$ cat src/rtl/w_stimulus_gen_pkg.sv
// Shared types and sizing helpers for the w stimulus generator.
package w_stim_pkg;

  typedef enum logic [1:0] {
    ST_IDLE,
    ST_SHIFT,
    ST_DONE
  } state_e;

  localparam int unsigned MAX_LEN_DEF = 16;

  // Width needed to hold a length value in 0..max_len.
  function automatic int unsigned len_w(input int unsigned max_len);
    return $clog2(max_len + 1);
  endfunction

endpackage

$ cat src/rtl/w_stimulus_gen_if.sv
// Control/stream bundle between the stimulus generator and its user.
interface w_stim_if
  import w_stim_pkg::*;
#(
  parameter int unsigned MAX_LEN = MAX_LEN_DEF,
  parameter int unsigned LEN_W   = len_w(MAX_LEN)
);
  logic               start;
  logic [MAX_LEN-1:0] pattern;
  logic [LEN_W-1:0]   len;
  logic [3:0]         repeat_n;
  logic               step_en;
  logic               w;
  logic               w_valid;
  logic               busy;
  logic               done;
  logic               z_exp;

  modport master (
    output start, pattern, len, repeat_n, step_en,
    input  w, w_valid, busy, done, z_exp
  );

  modport slave (
    input  start, pattern, len, repeat_n, step_en,
    output w, w_valid, busy, done, z_exp
  );
endinterface

$ cat src/rtl/w_stimulus_gen_run_tracker.sv
// Golden "last two accepted bits equal" tracker; usable beside the detectors.
module run_tracker (
  input  logic clk,
  input  logic reset,
  input  logic clear,
  input  logic accept,
  input  logic bit_in,
  output logic z_exp
);
  logic prev_q, prev_d;
  logic have_q, have_d;
  logic z_q,    z_d;

  // History update: clear wins, otherwise record the accepted bit.
  always_comb begin
    prev_d = prev_q;
    have_d = have_q;
    z_d    = z_q;
    if (clear) begin
      prev_d = 1'b0;
      have_d = 1'b0;
      z_d    = 1'b0;
    end else if (accept) begin
      z_d    = have_q & (prev_q == bit_in);
      prev_d = bit_in;
      have_d = 1'b1;
    end
  end

  // History registers.
  always_ff @(posedge clk or negedge reset) begin
    if (!reset) begin
      prev_q <= 1'b0;
      have_q <= 1'b0;
      z_q    <= 1'b0;
    end else begin
      prev_q <= prev_d;
      have_q <= have_d;
      z_q    <= z_d;
    end
  end

  assign z_exp = z_q;
endmodule

$ cat src/rtl/w_stimulus_gen.sv
// Serial LSB-first pattern transmitter with repeat, step gating and z prediction.
module w_stimulus_gen
  import w_stim_pkg::*;
#(
  parameter int unsigned MAX_LEN = MAX_LEN_DEF,
  parameter int unsigned LEN_W   = len_w(MAX_LEN)
) (
  input logic     clk,
  input logic     reset,
  w_stim_if.slave bus
);
  state_e             state_q,    state_d;
  logic [MAX_LEN-1:0] pattern_q,  pattern_d;
  logic [LEN_W-1:0]   len_q,      len_d;
  logic [3:0]         repeat_q,   repeat_d;
  logic [LEN_W-1:0]   bit_idx_q,  bit_idx_d;
  logic [3:0]         pass_cnt_q, pass_cnt_d;
  logic               clear;
  logic               accept;
  logic               cur_bit;
  logic [MAX_LEN-1:0] sel_mask;

  // One-hot select mask keeps the bit pick free of index-width mismatches.
  assign sel_mask = MAX_LEN'(1) << bit_idx_q;
  assign cur_bit  = |(pattern_q & sel_mask);

  // Next-state, latch and bit/pass counter logic.
  always_comb begin
    state_d    = state_q;
    pattern_d  = pattern_q;
    len_d      = len_q;
    repeat_d   = repeat_q;
    bit_idx_d  = bit_idx_q;
    pass_cnt_d = pass_cnt_q;
    clear      = 1'b0;
    accept     = 1'b0;
    unique case (state_q)
      ST_IDLE: begin
        if (bus.start) begin
          clear = 1'b1;
          if (bus.len == '0) begin
            state_d = ST_DONE;
          end else begin
            state_d    = ST_SHIFT;
            pattern_d  = bus.pattern;
            len_d      = (bus.len > LEN_W'(MAX_LEN)) ? LEN_W'(MAX_LEN) : bus.len;
            repeat_d   = bus.repeat_n;
            bit_idx_d  = '0;
            pass_cnt_d = '0;
          end
        end
      end
      ST_SHIFT: begin
        if (bus.step_en) begin
          accept = 1'b1;
          if (bit_idx_q != len_q - LEN_W'(1)) begin
            bit_idx_d = bit_idx_q + LEN_W'(1);
          end else if (pass_cnt_q != repeat_q) begin
            bit_idx_d  = '0;
            pass_cnt_d = pass_cnt_q + 4'd1;
          end else begin
            state_d = ST_DONE;
          end
        end
      end
      ST_DONE: state_d = ST_IDLE;
      default: state_d = ST_IDLE;
    endcase
  end

  // State and datapath registers.
  always_ff @(posedge clk or negedge reset) begin
    if (!reset) begin
      state_q    <= ST_IDLE;
      pattern_q  <= '0;
      len_q      <= '0;
      repeat_q   <= '0;
      bit_idx_q  <= '0;
      pass_cnt_q <= '0;
    end else begin
      state_q    <= state_d;
      pattern_q  <= pattern_d;
      len_q      <= len_d;
      repeat_q   <= repeat_d;
      bit_idx_q  <= bit_idx_d;
      pass_cnt_q <= pass_cnt_d;
    end
  end

  run_tracker u_run_tracker (
    .clk    (clk),
    .reset  (reset),
    .clear  (clear),
    .accept (accept),
    .bit_in (cur_bit),
    .z_exp  (bus.z_exp)
  );

  // Outputs decode from registered state, so reset clears them immediately.
  assign bus.w       = (state_q == ST_SHIFT) & cur_bit;
  assign bus.w_valid = (state_q == ST_SHIFT);
  assign bus.busy    = (state_q == ST_SHIFT);
  assign bus.done    = (state_q == ST_DONE);
endmodule
$ cat src/flat_wrapper.sv
// flat-port wrapper written by rule: the top's interface ports become plain ports
module w_stimulus_gen_flat import w_stim_pkg::*;
#(
  parameter int unsigned MAX_LEN = MAX_LEN_DEF,
  parameter int unsigned LEN_W   = len_w(MAX_LEN)
)
  (clk, reset, bus_start, bus_pattern, bus_len, bus_repeat_n, bus_step_en, bus_w, bus_w_valid, bus_busy, bus_done, bus_z_exp);
  w_stim_if #(.MAX_LEN(MAX_LEN), .LEN_W(LEN_W)) bus_i ();
  input logic clk;
  input logic reset;
  input wire logic [$bits(bus_i.start)-1:0] bus_start;
  input wire logic [$bits(bus_i.pattern)-1:0] bus_pattern;
  input wire logic [$bits(bus_i.len)-1:0] bus_len;
  input wire logic [$bits(bus_i.repeat_n)-1:0] bus_repeat_n;
  input wire logic [$bits(bus_i.step_en)-1:0] bus_step_en;
  output wire logic [$bits(bus_i.w)-1:0] bus_w;
  output wire logic [$bits(bus_i.w_valid)-1:0] bus_w_valid;
  output wire logic [$bits(bus_i.busy)-1:0] bus_busy;
  output wire logic [$bits(bus_i.done)-1:0] bus_done;
  output wire logic [$bits(bus_i.z_exp)-1:0] bus_z_exp;
  assign bus_i.start = bus_start;
  assign bus_i.pattern = bus_pattern;
  assign bus_i.len = bus_len;
  assign bus_i.repeat_n = bus_repeat_n;
  assign bus_i.step_en = bus_step_en;
  assign bus_w = bus_i.w;
  assign bus_w_valid = bus_i.w_valid;
  assign bus_busy = bus_i.busy;
  assign bus_done = bus_i.done;
  assign bus_z_exp = bus_i.z_exp;
  w_stimulus_gen #(.MAX_LEN(MAX_LEN), .LEN_W(LEN_W)) u_core (.clk(clk), .reset(reset), .bus(bus_i));
endmodule
$ cat config.mk
export PLATFORM = ihp-sg13g2
export DESIGN_NAME = w_stimulus_gen_flat
export DESIGN_NICKNAME = d
export VERILOG_FILES = /design/src/rtl/w_stimulus_gen_pkg.sv /design/src/rtl/w_stimulus_gen_if.sv /design/src/rtl/w_stimulus_gen_run_tracker.sv /design/src/rtl/w_stimulus_gen.sv /design/src/flat_wrapper.sv
export SDC_FILE = /design/constraint.sdc
export NUM_CORES = 1
export LEC_CHECK = 0
export BUFFER_PORTS_ARGS = -buffer_cell sg13g2_buf_4
export CAP_MARGIN = 10
export CELL_PAD_IN_SITES_DETAIL_PLACEMENT = 0
export CELL_PAD_IN_SITES_GLOBAL_PLACEMENT = 2
export CORE_MARGIN = 20
export CORE_UTILIZATION = 35
export CTS_CLUSTER_SIZE = 6
export DETAILED_ROUTE_END_ITERATION = 16
export HOLD_SLACK_MARGIN = 0.03
export PLACE_DENSITY = 0.75
export SLEW_MARGIN = 20
export SYNTH_ARGS = -nofsm -noshare
export SYNTH_HDL_FRONTEND = slang
export SYNTH_HIERARCHICAL = 1
export SYNTH_SLANG_ARGS = --single-unit
$ cat constraint.sdc
create_clock -name clk -period 1.2 [get_ports clk]
set_input_delay 0 -clock clk [delete_from_list [all_inputs] [get_ports clk]]
set_output_delay 0 -clock clk [all_outputs]
set_load 0.02 [all_outputs]
==> impl_metrics.env, run 1 <==
export IMPL_status="finished, violations left"
export IMPL_violations="negative setup slack"
export IMPL_grt_max_degree=9
export IMPL_dieArea_um2=20800
export IMPL_drc_errors=0
export IMPL_cp_start_kind="flop"
export IMPL_grt_setup_unrepaired="true"
export IMPL_drt_antenna_violating_nets=0
export IMPL_synth_cell_type_count=32
export IMPL_io_buffers=33
export IMPL_vdd_drop_max_v=0.0165
export IMPL_ys_seq_area_share_pct=50.3
export IMPL_viasPerCell=5.63
export IMPL_wirelength_mm=8.07
export IMPL_clk_latency_ns=0.23
export IMPL_avgSynthCellArea_um2=18.3
export IMPL_drt_iter0_markers=83
export IMPL_layout_drive_gt1_share_pct=27.9
export IMPL_final_cell_area_um2=5480
export IMPL_htreeDepth=3
export IMPL_antennaDiodeCount=0
export IMPL_synth_seq_cells=39
export IMPL_nFillCells=579
export IMPL_place_hpwl_mm=6.04
export IMPL_placed_cells_incl_taps=289
export IMPL_num_io_pins=34
export IMPL_synth_common_cells="39 x dfrbpq_1, 28 x mux2_1, 13 x a22oi_1"
export IMPL_synth_area_um2=3800
export IMPL_clock_tree_root_cell="buf_4"
export IMPL_hold_slack_ns=0.132
export IMPL_p_leak_nw=333
export IMPL_layout_cells_non_filler=337
export IMPL_grt_busiest_layer="Metal2"
export IMPL_gp_congestion=0.474
export IMPL_cts_buffer_depth=2
export IMPL_cp_max_fo=6
export IMPL_clock_sinks=39
export IMPL_coreArea_um2=10200
export IMPL_fin_crit_ns=1.29
export IMPL_period_share_pct=107
export IMPL_worst_pin_slew_ns=0.231
export IMPL_gr_usage_all_layers_pct=5.43
export IMPL_rows=26
export IMPL_wl_metal4_um=278
export IMPL_worst_ep_required_time_ns=1.20
export IMPL_tns_ns=-0.464
export IMPL_clock_skew_ns=0.00628
export IMPL_grt_pass1_wl_mm=12.6
export IMPL_drv_cap=0
export IMPL_yosys_most_used_dff="dfrbpq_1"
export IMPL_ys_warn_count=5
export IMPL_yosysMostFrequentCell="dfrbpq_1"
export IMPL_finalNetCount=367
export IMPL_vias=1896
export IMPL_avgRoutedWirePerCell_um=23.9
export IMPL_critical_path_class="flop to primary output"
export IMPL_initial_core_util_pct=37.3
export IMPL_antenna_found_initial=0
export IMPL_final_hold_viol_count=0
export IMPL_grt_overflow_total=0
export IMPL_finalWorstSetupSlack_ns=-0.0882
export IMPL_synth_area_top_cells="dfrbpq_1 50%, mux2_1 13%, a22oi_1 3.7%, a21oi_1 2.6%, nor2b_1 2.4%"
export IMPL_ff_latch_area_um2=1920
export IMPL_synthCells=208
export IMPL_syn_nets=237
export IMPL_yosysTopAreaCellShare_pct=50.3
export IMPL_finalMaxSlewViolations=0
export IMPL_hp_class="input port to flop"
export IMPL_pwr_density_cell_nw_per_um2=1130
export IMPL_metal2_usage_pct=13.7
export IMPL_drv_fanout=0
export IMPL_placed_cell_area_um2=4620
export IMPL_wl_metal3_mm=3.52
export IMPL_slew_headroom_pct=90.8
export IMPL_worstPathArrival_ns=1.29
export IMPL_metal3_usage_pct=8.66
export IMPL_multiInputGateArea_um2=1810
export IMPL_endpoint_kind="primary output"
export IMPL_cts_tree="done"
export IMPL_grt_metal4_usage_pct=0
export IMPL_syn_to_final_growth_pct=44.3
export IMPL_numCtsBuffers=9
export IMPL_die_w_um=144
export IMPL_first_pass_iters=4
export IMPL_metal2Wirelength_mm=4.26
export IMPL_synth_largest_area_cell="dfrbpq_1"
export IMPL_first_global_vias=1980
export IMPL_die_y_um=144
export IMPL_setup_violations=10
export IMPL_max_freq_mhz=776
export IMPL_clk_pin_slew_ns=0.04
export IMPL_nWellTaps=0
layout make-up:
type,count,area share [%]
Multi-Input combinational cell,148,32.9
Timing Repair Buffer,128,28.3
Inverter,12,1.32
Sequential cell,39,35.0
Clock inverter,1,0.0992
Clock buffer,9,2.38
flip-flops by register name (all words and copies together), names as in the netlist:
signal and count:
u_core/u_run_tracker/z_exp 1, u_core/bit_idx_q 5, u_core/pass_cnt_q 4, u_core/u_run_tracker/prev_q 1, u_core/u_run_tracker/have_q 1, u_core/repeat_q 4, u_core/pattern_q 16, u_core/len_q 5
u_core/state_q 2
layer usage:
metal   share of wire, %  vias up
Metal1                 -     1037
Metal2                53      825
Metal3                44       34
Metal4               3.4        0
Metal5                 0        -
critical path, stage by stage, from the launching register on:
cell and delay (ns):
dfrbpq_2 0.24, buf_8 0.10, mux2_1 0.15, a22oi_1 0.09
nand2b_1 0.09, a21oi_2 0.09, nor3_2 0.05, buf_1 0.08
and2_2 0.10, buf_8 0.08
layout by cell type, fill, tap and decap left out, types with 6 or more instances in the layout:
cell type | Yosys | final
dlygate4sd3_1 | 0 | 26
a22oi_1 | 13 | 13
mux2_1 | 28 | 28
nand2_1 | 10 | 8
buf_1 | 4 | 45
nor2_1 | 11 | 9
nor2b_1 | 10 | 8
buf_2 | 3 | 15
nand3_1 | 7 | 7
a21oi_2 | 0 | 8
inv_1 | 10 | 11
buf_8 | 1 | 6
buf_4 | 1 | 45
o21ai_1 | 10 | 10
dfrbpq_1 | 39 | 34
power breakdown:
group | switching [mW] | internal, mW | total [mW]
logic | 1.21 | 1.57 | 2.78
clock network | 0.287 | 0.277 | 0.564
registers | 0.273 | 2.55 | 2.83
total | 1.77 | 4.40 | 6.17
metrics by stage:
stage / worst slack [ns] / power [mW] / util (%)
6_report: -0.0882 / 6.17 / 53.8
5_1_grt: -0.174 / 6.53 / 53.8
4_1_cts: -0.0873 / 5.95 / 52.5
3_5_place_dp: -0.129 / 5.08 / 45.4
3_3_place_gp: -0.0712 / 5.06 / 45.4
2_1_floorplan: 0.00598 / 4.21 / -
repair_timing:
action	4_1_cts	5_1_grt
endpoints found under the setup margin	12	21
pin swaps	22	19
resized for setup	21	21
endpoints found under the hold margin	29	0
setup buffers	11	6
hold buffers	26	0
path summary, 6_finish.rpt:
path	end	startpoint	slack, ns	cells past startpoint
worst max-delay path	bus_w	u_core/bit_idx_q[0]	-0.09	9
worst min-delay path	u_core/bit_idx_q[4]	bus_step_en	0.13	5
worst max register to register	u_core/pass_cnt_q[3]	u_core/bit_idx_q[0]	-0.09	7
worst min register to register	u_core/u_run_tracker/have_q	u_core/u_run_tracker/have_q	0.31	2
max in group asynchronous	u_core/pattern_q[2]	reset	0.49	4
min in group asynchronous	u_core/pattern_q[11]	reset	0.37	2
cell families (layout without fill, tap and decap cells):
kind of cell | Yosys count | count (layout) | synth area share, %
muxes | 29 | 29 | 13.9
buffers and inverters | 21 | 150 | 4.39
and+or+nand+nor | 71 | 71 | 17.6
xor gates and xnor gates | 7 | 7 | 2.67
DFF | 39 | 39 | 50.3
AOI/OAI and AO/OA | 41 | 41 | 11.2
Power figures use the tool's default switching activity.
==> run 2: changes to the inputs <==
Settings changed: CORE_ASPECT_RATIO from default to 0.75, CORE_UTILIZATION 35 to 39, PLACE_DENSITY 0.75 to 0.79.
Clock period 1.2 ns to 1.3 ns, I/O delays scaled along.
==> run 2 against run 1 <==
The flow now finishes without violations. Count of clock-buffer cells in the layout did not move. Sequential power fell by 7.1%. Combinational power fell by 27%. Clock skew rose by 0.00084 ns. Critical path type is now flop to flop. Critical endpoint is now u_core/pass_cnt_q[3]. Largest cell class unchanged.
==> impl_metrics.env, run 2 (synthesis results as in run 1) <==
export IMPL_clock_tree_root_cell="buf_4"
export IMPL_drc_errors=0
export IMPL_final_common_cell="buf_4"
export IMPL_worst_pin_slew_ns=0.237
export IMPL_dieArea_um2=19300
export IMPL_finalMaxSlewViolations=0
export IMPL_ff2ff_setup_slack_ns=0.06
export IMPL_drt_antenna_violating_nets=0
export IMPL_final_util_pct=56.6
export IMPL_crit_chain="buf_8 > nor2b_2 > a22oi_1 > a22oi_1 > nand4_1 > a21o_1 > a21o_1"
export IMPL_setup_violations=0
export IMPL_grt_max_degree=9
export IMPL_gr_usage_all_layers_pct=5.73
export IMPL_rr_endpoint="u_core/pass_cnt_q[3]"
export IMPL_place_hpwl_mm=5.89
export IMPL_cts_buffer_depth=2
export IMPL_status="finished clean"
export IMPL_clock_skew_ns=0.00711
export IMPL_nWellTaps=0
export IMPL_syn_to_final_growth_pct=34.4
export IMPL_drt_iter0_markers=65
export IMPL_wl_metal4_um=157
export IMPL_rows=21
export IMPL_layout_drive_gt1_share_pct=21.8
export IMPL_path_delay_family="compound AO/OA/AOI/OAI gates"
export IMPL_critical_path_buf_inv_count=1
export IMPL_numCtsBuffers=9
export IMPL_die_y_um=126
export IMPL_cp_max_fo=7
export IMPL_vias=1868
export IMPL_coreArea_um2=9030
export IMPL_clock_sinks=39
export IMPL_initial_core_util_pct=42.1
export IMPL_p_leak_nw=285
export IMPL_drv_fanout=0
export IMPL_r2r_start="u_core/bit_idx_q[1]"
export IMPL_reg2reg_depth=7
export IMPL_fin_crit_ns=1.24
export IMPL_grt_pass1_wl_mm=12.3
export IMPL_first_pass_iters=4
export IMPL_slew_headroom_pct=90.6
export IMPL_worstPathArrival_ns=1.36
export IMPL_cp_start_kind="flop"
export IMPL_tns_ns=0
export IMPL_num_io_pins=34
export IMPL_io_buffers=33
export IMPL_clk_pin_slew_ns=0.04
export IMPL_gp_congestion=0.488
export IMPL_die_w_um=154
export IMPL_final_hold_viol_count=0
export IMPL_layout_cells_non_filler=308
export IMPL_pwr_density_cell_nw_per_um2=1010
export IMPL_final_cell_area_um2=5110
export IMPL_avgRoutedWirePerCell_um=25.3
export IMPL_finalNetCount=338
export IMPL_regMostFlops="u_core/pattern_q"
export IMPL_min_delay_start="bus_start"
export IMPL_antenna_found_initial=0
export IMPL_antennaDiodeCount=0
export IMPL_placed_cell_area_um2=4460
export IMPL_hp_class="input port to flop"
export IMPL_worst_ep_required_time_ns=1.41
export IMPL_endpoint_kind="flop"
export IMPL_slowest_stage="dfrbpq_2"
export IMPL_p_total_mw=5.18
export IMPL_cts_tree="done"
export IMPL_critPathMaxStageDelay_ns=0.22
export IMPL_placed_cells_incl_taps=267
export IMPL_holdPathStages=4
export IMPL_grt_setup_unrepaired="true"
export IMPL_viasPerCell=6.06
export IMPL_drv_cap=0
export IMPL_max_freq_mhz=804
export IMPL_clk_latency_ns=0.23
export IMPL_largest_register_ffs=16
export IMPL_wl_metal3_mm=3.67
export IMPL_period_share_pct=95.7
export IMPL_whs_endpoint="u_core/state_q[0]"
export IMPL_first_global_vias=1945
export IMPL_reg_top3="u_core/pattern_q: 16 flops, u_core/bit_idx_q: 5 flops, u_core/len_q: 5 flops"
export IMPL_htreeDepth=3
export IMPL_layout_common_cells="41 x buf_4, 34 x dfrbpq_1, 31 x buf_1"
export IMPL_wirelength_mm=7.78
export IMPL_critical_path_class="flop to flop"
export IMPL_grt_overflow_total=0
export IMPL_metal2Wirelength_mm=3.95
export IMPL_vdd_drop_max_v=0.00913
-- run 2: changes by cell type in the layout (fill, tap and decap cells not counted), moves of 4 or more --
cell / delta
buf_1: -14
buf_2: -7
a21oi_1: +6
a21oi_2: -6
buf_4: -4
buf_8: -4
-- run 2: final cells by class --
type / count / area [µm²]
fill: 476 / 3920
sequential: 39 / 1920
multi-input combinational: 148 / 1750
timing repair buffer: 99 / 1230
clock buffer: 9 / 131
inverter: 12 / 72.6
clock inverter: 1 / 5.44
-- run 2: worst min-delay path: cells and delay by family --
family / cells / cell delay [ns]
buf+inv: 1 / 0.06
simple gates: 1 / 0.08
compound gates: 2 / 0.17
-- run 2: metal layers --
metal | global-route usage (%) | share of wire, % | vias to the layer above
Metal4 | 0 | 2.0 | 0
Metal3 | 9.78 | 47 | 35
Metal2 | 13.6 | 51 | 858
Metal5 | 0 | 0 | -
Metal1 | - | - | 975
-- run 2: power by group --
group | internal, mW | switching [mW] | total (mW)
Clock | 0.256 | 0.272 | 0.528
Combinational | 1.10 | 0.924 | 2.03
Sequential | 2.36 | 0.270 | 2.63
-- run 2: worst max path at each step --
stage,from,to,slack [ns],cells past startpoint
after floorplan,u_core/bit_idx_q[0],u_core/u_run_tracker/z_exp,0.07,9
after global placement,u_core/bit_idx_q[0],u_core/u_run_tracker/z_exp,0.03,9
after CTS,bus_len[0],u_core/pattern_q[3],0.03,6
after global routing,u_core/bit_idx_q[1],bus_w,-0.0008,7
final,u_core/bit_idx_q[1],u_core/pass_cnt_q[3],0.06,7
after detailed placement,u_core/bit_idx_q[0],u_core/u_run_tracker/z_exp,0.03,9
-- run 2: through the flow --
stage / hold slack, ns / setup WS [ns]
floorplan: 0.0970 / 0.0680
global placement: 0.185 / 0.0338
detailed placement: 0.186 / 0.0339
CTS: 0.0926 / 0.0263
global route: 0.111 / -0.000782
finish: 0.115 / 0.0559
-- run 2: what timing repair did --
action,4_1_cts,5_1_grt
setup endpoints to repair,1,23
hold endpoints to repair,26,0
resized for setup,5,10
hold buffers,26,0
pin swaps,0,11
setup buffers,0,6
gates cloned,0,0
==> run 3: changes to the inputs <==
Settings changed: REMOVE_ABC_BUFFERS from default to 1.
==> run 3 against run 2 <==
Clock skew about the same. Sequential cell count is the same. Critical endpoint is now bus_w. Largest power group unchanged. Non-clock buffer count did not move. Worst hold slack worse by 0.037 ns. Sequential share of layout area is 0.14 points lower. Clock power shrank 0.8%. Sequential power is essentially flat. Count of clock-buffer cells in the layout is the same.
==> impl_metrics.env, run 3 (synthesis results as in run 1) <==
export IMPL_vdd_drop_max_v=0.0123
export IMPL_worstPathArrival_ns=1.26
export IMPL_vias=1848
export IMPL_layout_common_cells="42 x buf_4, 35 x dfrbpq_1, 32 x buf_1"
export IMPL_p_total_mw=5.27
export IMPL_finalWorstSetupSlack_ns=0.0434
export IMPL_die_w_um=154
export IMPL_critical_path_buf_inv_count=2
export IMPL_drt_antenna_violating_nets=0
export IMPL_clock_tree_root_cell="buf_4"
export IMPL_endpoint_kind="primary output"
export IMPL_pwr_density_cell_nw_per_um2=1030
export IMPL_nWellTaps=0
export IMPL_worst_pin_slew_ns=0.255
export IMPL_path_delay_family="simple AND/OR/NAND/NOR gates"
export IMPL_cp_start_kind="flop"
export IMPL_regMostFlops="u_core/pattern_q"
export IMPL_place_hpwl_mm=5.96
export IMPL_clock_sinks=39
export IMPL_cts_tree="done"
export IMPL_period_share_pct=96.7
export IMPL_tns_ns=0
export IMPL_final_hold_viol_count=0
export IMPL_worst_ep_required_time_ns=1.30
export IMPL_fin_crit_ns=1.26
export IMPL_grt_setup_unrepaired="true"
export IMPL_nFillCells=490
export IMPL_clk_pin_slew_ns=0.04
export IMPL_grt_pass1_wl_mm=12.6
export IMPL_htreeDepth=3
export IMPL_max_freq_mhz=796
export IMPL_drv_fanout=0
export IMPL_wirelength_mm=7.84
export IMPL_grt_overflow_total=0
export IMPL_drt_iter0_markers=83
export IMPL_p_leak_nw=282
export IMPL_syn_to_final_growth_pct=34.8
export IMPL_first_global_vias=1984
export IMPL_die_y_um=126
export IMPL_viasPerCell=6.00
export IMPL_slowest_stage="dfrbpq_2"
export IMPL_grt_max_degree=9
export IMPL_pre_cts_ws_ns=-0.0253
export IMPL_ff_latch_area_um2=1920
export IMPL_multiInputGateArea_um2=1750
export IMPL_initial_core_util_pct=42.1
export IMPL_num_io_pins=34
export IMPL_finalMaxSlewViolations=0
export IMPL_critPathMaxStageDelay_ns=0.24
export IMPL_first_pass_iters=4
export IMPL_largest_register_ffs=16
export IMPL_cp_max_fo=8
export IMPL_gp_congestion=0.495
export IMPL_clock_skew_ns=0.00753
export IMPL_antennaDiodeCount=0
export IMPL_drv_cap=0
export IMPL_gr_usage_all_layers_pct=5.76
export IMPL_drc_errors=0
export IMPL_io_buffers=33
export IMPL_critical_path_class="flop to primary output"
export IMPL_final_common_cell="buf_4"
export IMPL_slew_headroom_pct=89.8
export IMPL_dieArea_um2=19300
export IMPL_clk_latency_ns=0.23
export IMPL_antenna_found_initial=0
export IMPL_coreArea_um2=9030
export IMPL_crit_chain="buf_1 > mux2_1 > a22oi_1 > and4_1 > nor3_2 > and2_1 > buf_8"
export IMPL_avgRoutedWirePerCell_um=25.4
export IMPL_cts_buffer_depth=2
export IMPL_hp_class="input port to flop"
export IMPL_reg_top3="u_core/pattern_q: 16 flops, u_core/bit_idx_q: 5 flops, u_core/len_q: 5 flops"
export IMPL_layout_drive_gt1_share_pct=21.1
export IMPL_status="finished clean"
export IMPL_finalNetCount=338
export IMPL_numCtsBuffers=9
export IMPL_rows=21
export IMPL_setup_violations=0
-- run 3: path summary, 6_finish.rpt --
kind	slack [ns]	endpoint	depth (start not counted)	start
min reg2reg	0.31	u_core/len_q[4]	2	u_core/len_q[4]
min in group asynchronous	0.35	u_core/pattern_q[12]	2	reset
max reg2reg	0.05	u_core/u_run_tracker/z_exp	8	u_core/bit_idx_q[0]
max	0.04	bus_w	7	u_core/bit_idx_q[0]
min	0.08	u_core/pass_cnt_q[3]	4	bus_step_en
max in group asynchronous	0.48	u_core/u_run_tracker/prev_q	4	reset
-- run 3: worst register-to-register path, stage by stage, from the launching register on --
cell and delay [ns]:
dfrbpq_2 0.24, buf_1 0.09, mux2_1 0.17, a22oi_1 0.12, and4_1 0.19, nor3_2 0.06, xnor2_1 0.08, nand3_1 0.10
a21oi_1 0.08
-- run 3: layer usage --
layer | vias up | routed length, µm | part of all wire (%) | global-route usage, %
Metal5 | - | 3 | 0.038 | 0
Metal4 | 2 | 107 | 1.4 | 0
Metal1 | 972 | - | - | -
Metal3 | 30 | 3480 | 44 | 9.56
Metal2 | 844 | 4240 | 54 | 14.0
-- run 3: area by class of cell --
cell class | instances | area share (%)
Sequential cell | 39 | 37.4
Multi-Input combinational cell | 148 | 34.1
Clock inverter | 1 | 0.106
Timing Repair Buffer | 99 | 24.4
Inverter | 12 | 1.42
Clock buffer | 9 | 2.55
-- run 3: what timing repair did --
item | 4_1_cts | 5_1_grt
pin swaps | 3 | 10
setup endpoints to repair | 7 | 14
setup buffers | 1 | 6
hold buffers | 26 | 0
resized for setup | 4 | 11
hold endpoints to repair | 28 | 0
-- run 3: per-stage QoR --
stage | util, % | std cells | hold WS, ns | instance area [µm²]
after CTS | 55.7 | 302 | 0.0618 | 5030
after detailed placement | 49.4 | 266 | 0.184 | 4460
after floorplan | - | 199 | 0.0970 | 3710
final | 56.7 | 308 | 0.0786 | 5120
after global routing | 56.7 | 308 | 0.0674 | 5120
after global placement | 49.4 | 266 | 0.185 | 4460
-- run 3: where the power goes --
part           internal [mW]  switching (mW)
registers               2.35           0.275
logic                   1.15           0.971
clock network          0.256           0.268
total                   3.76            1.51
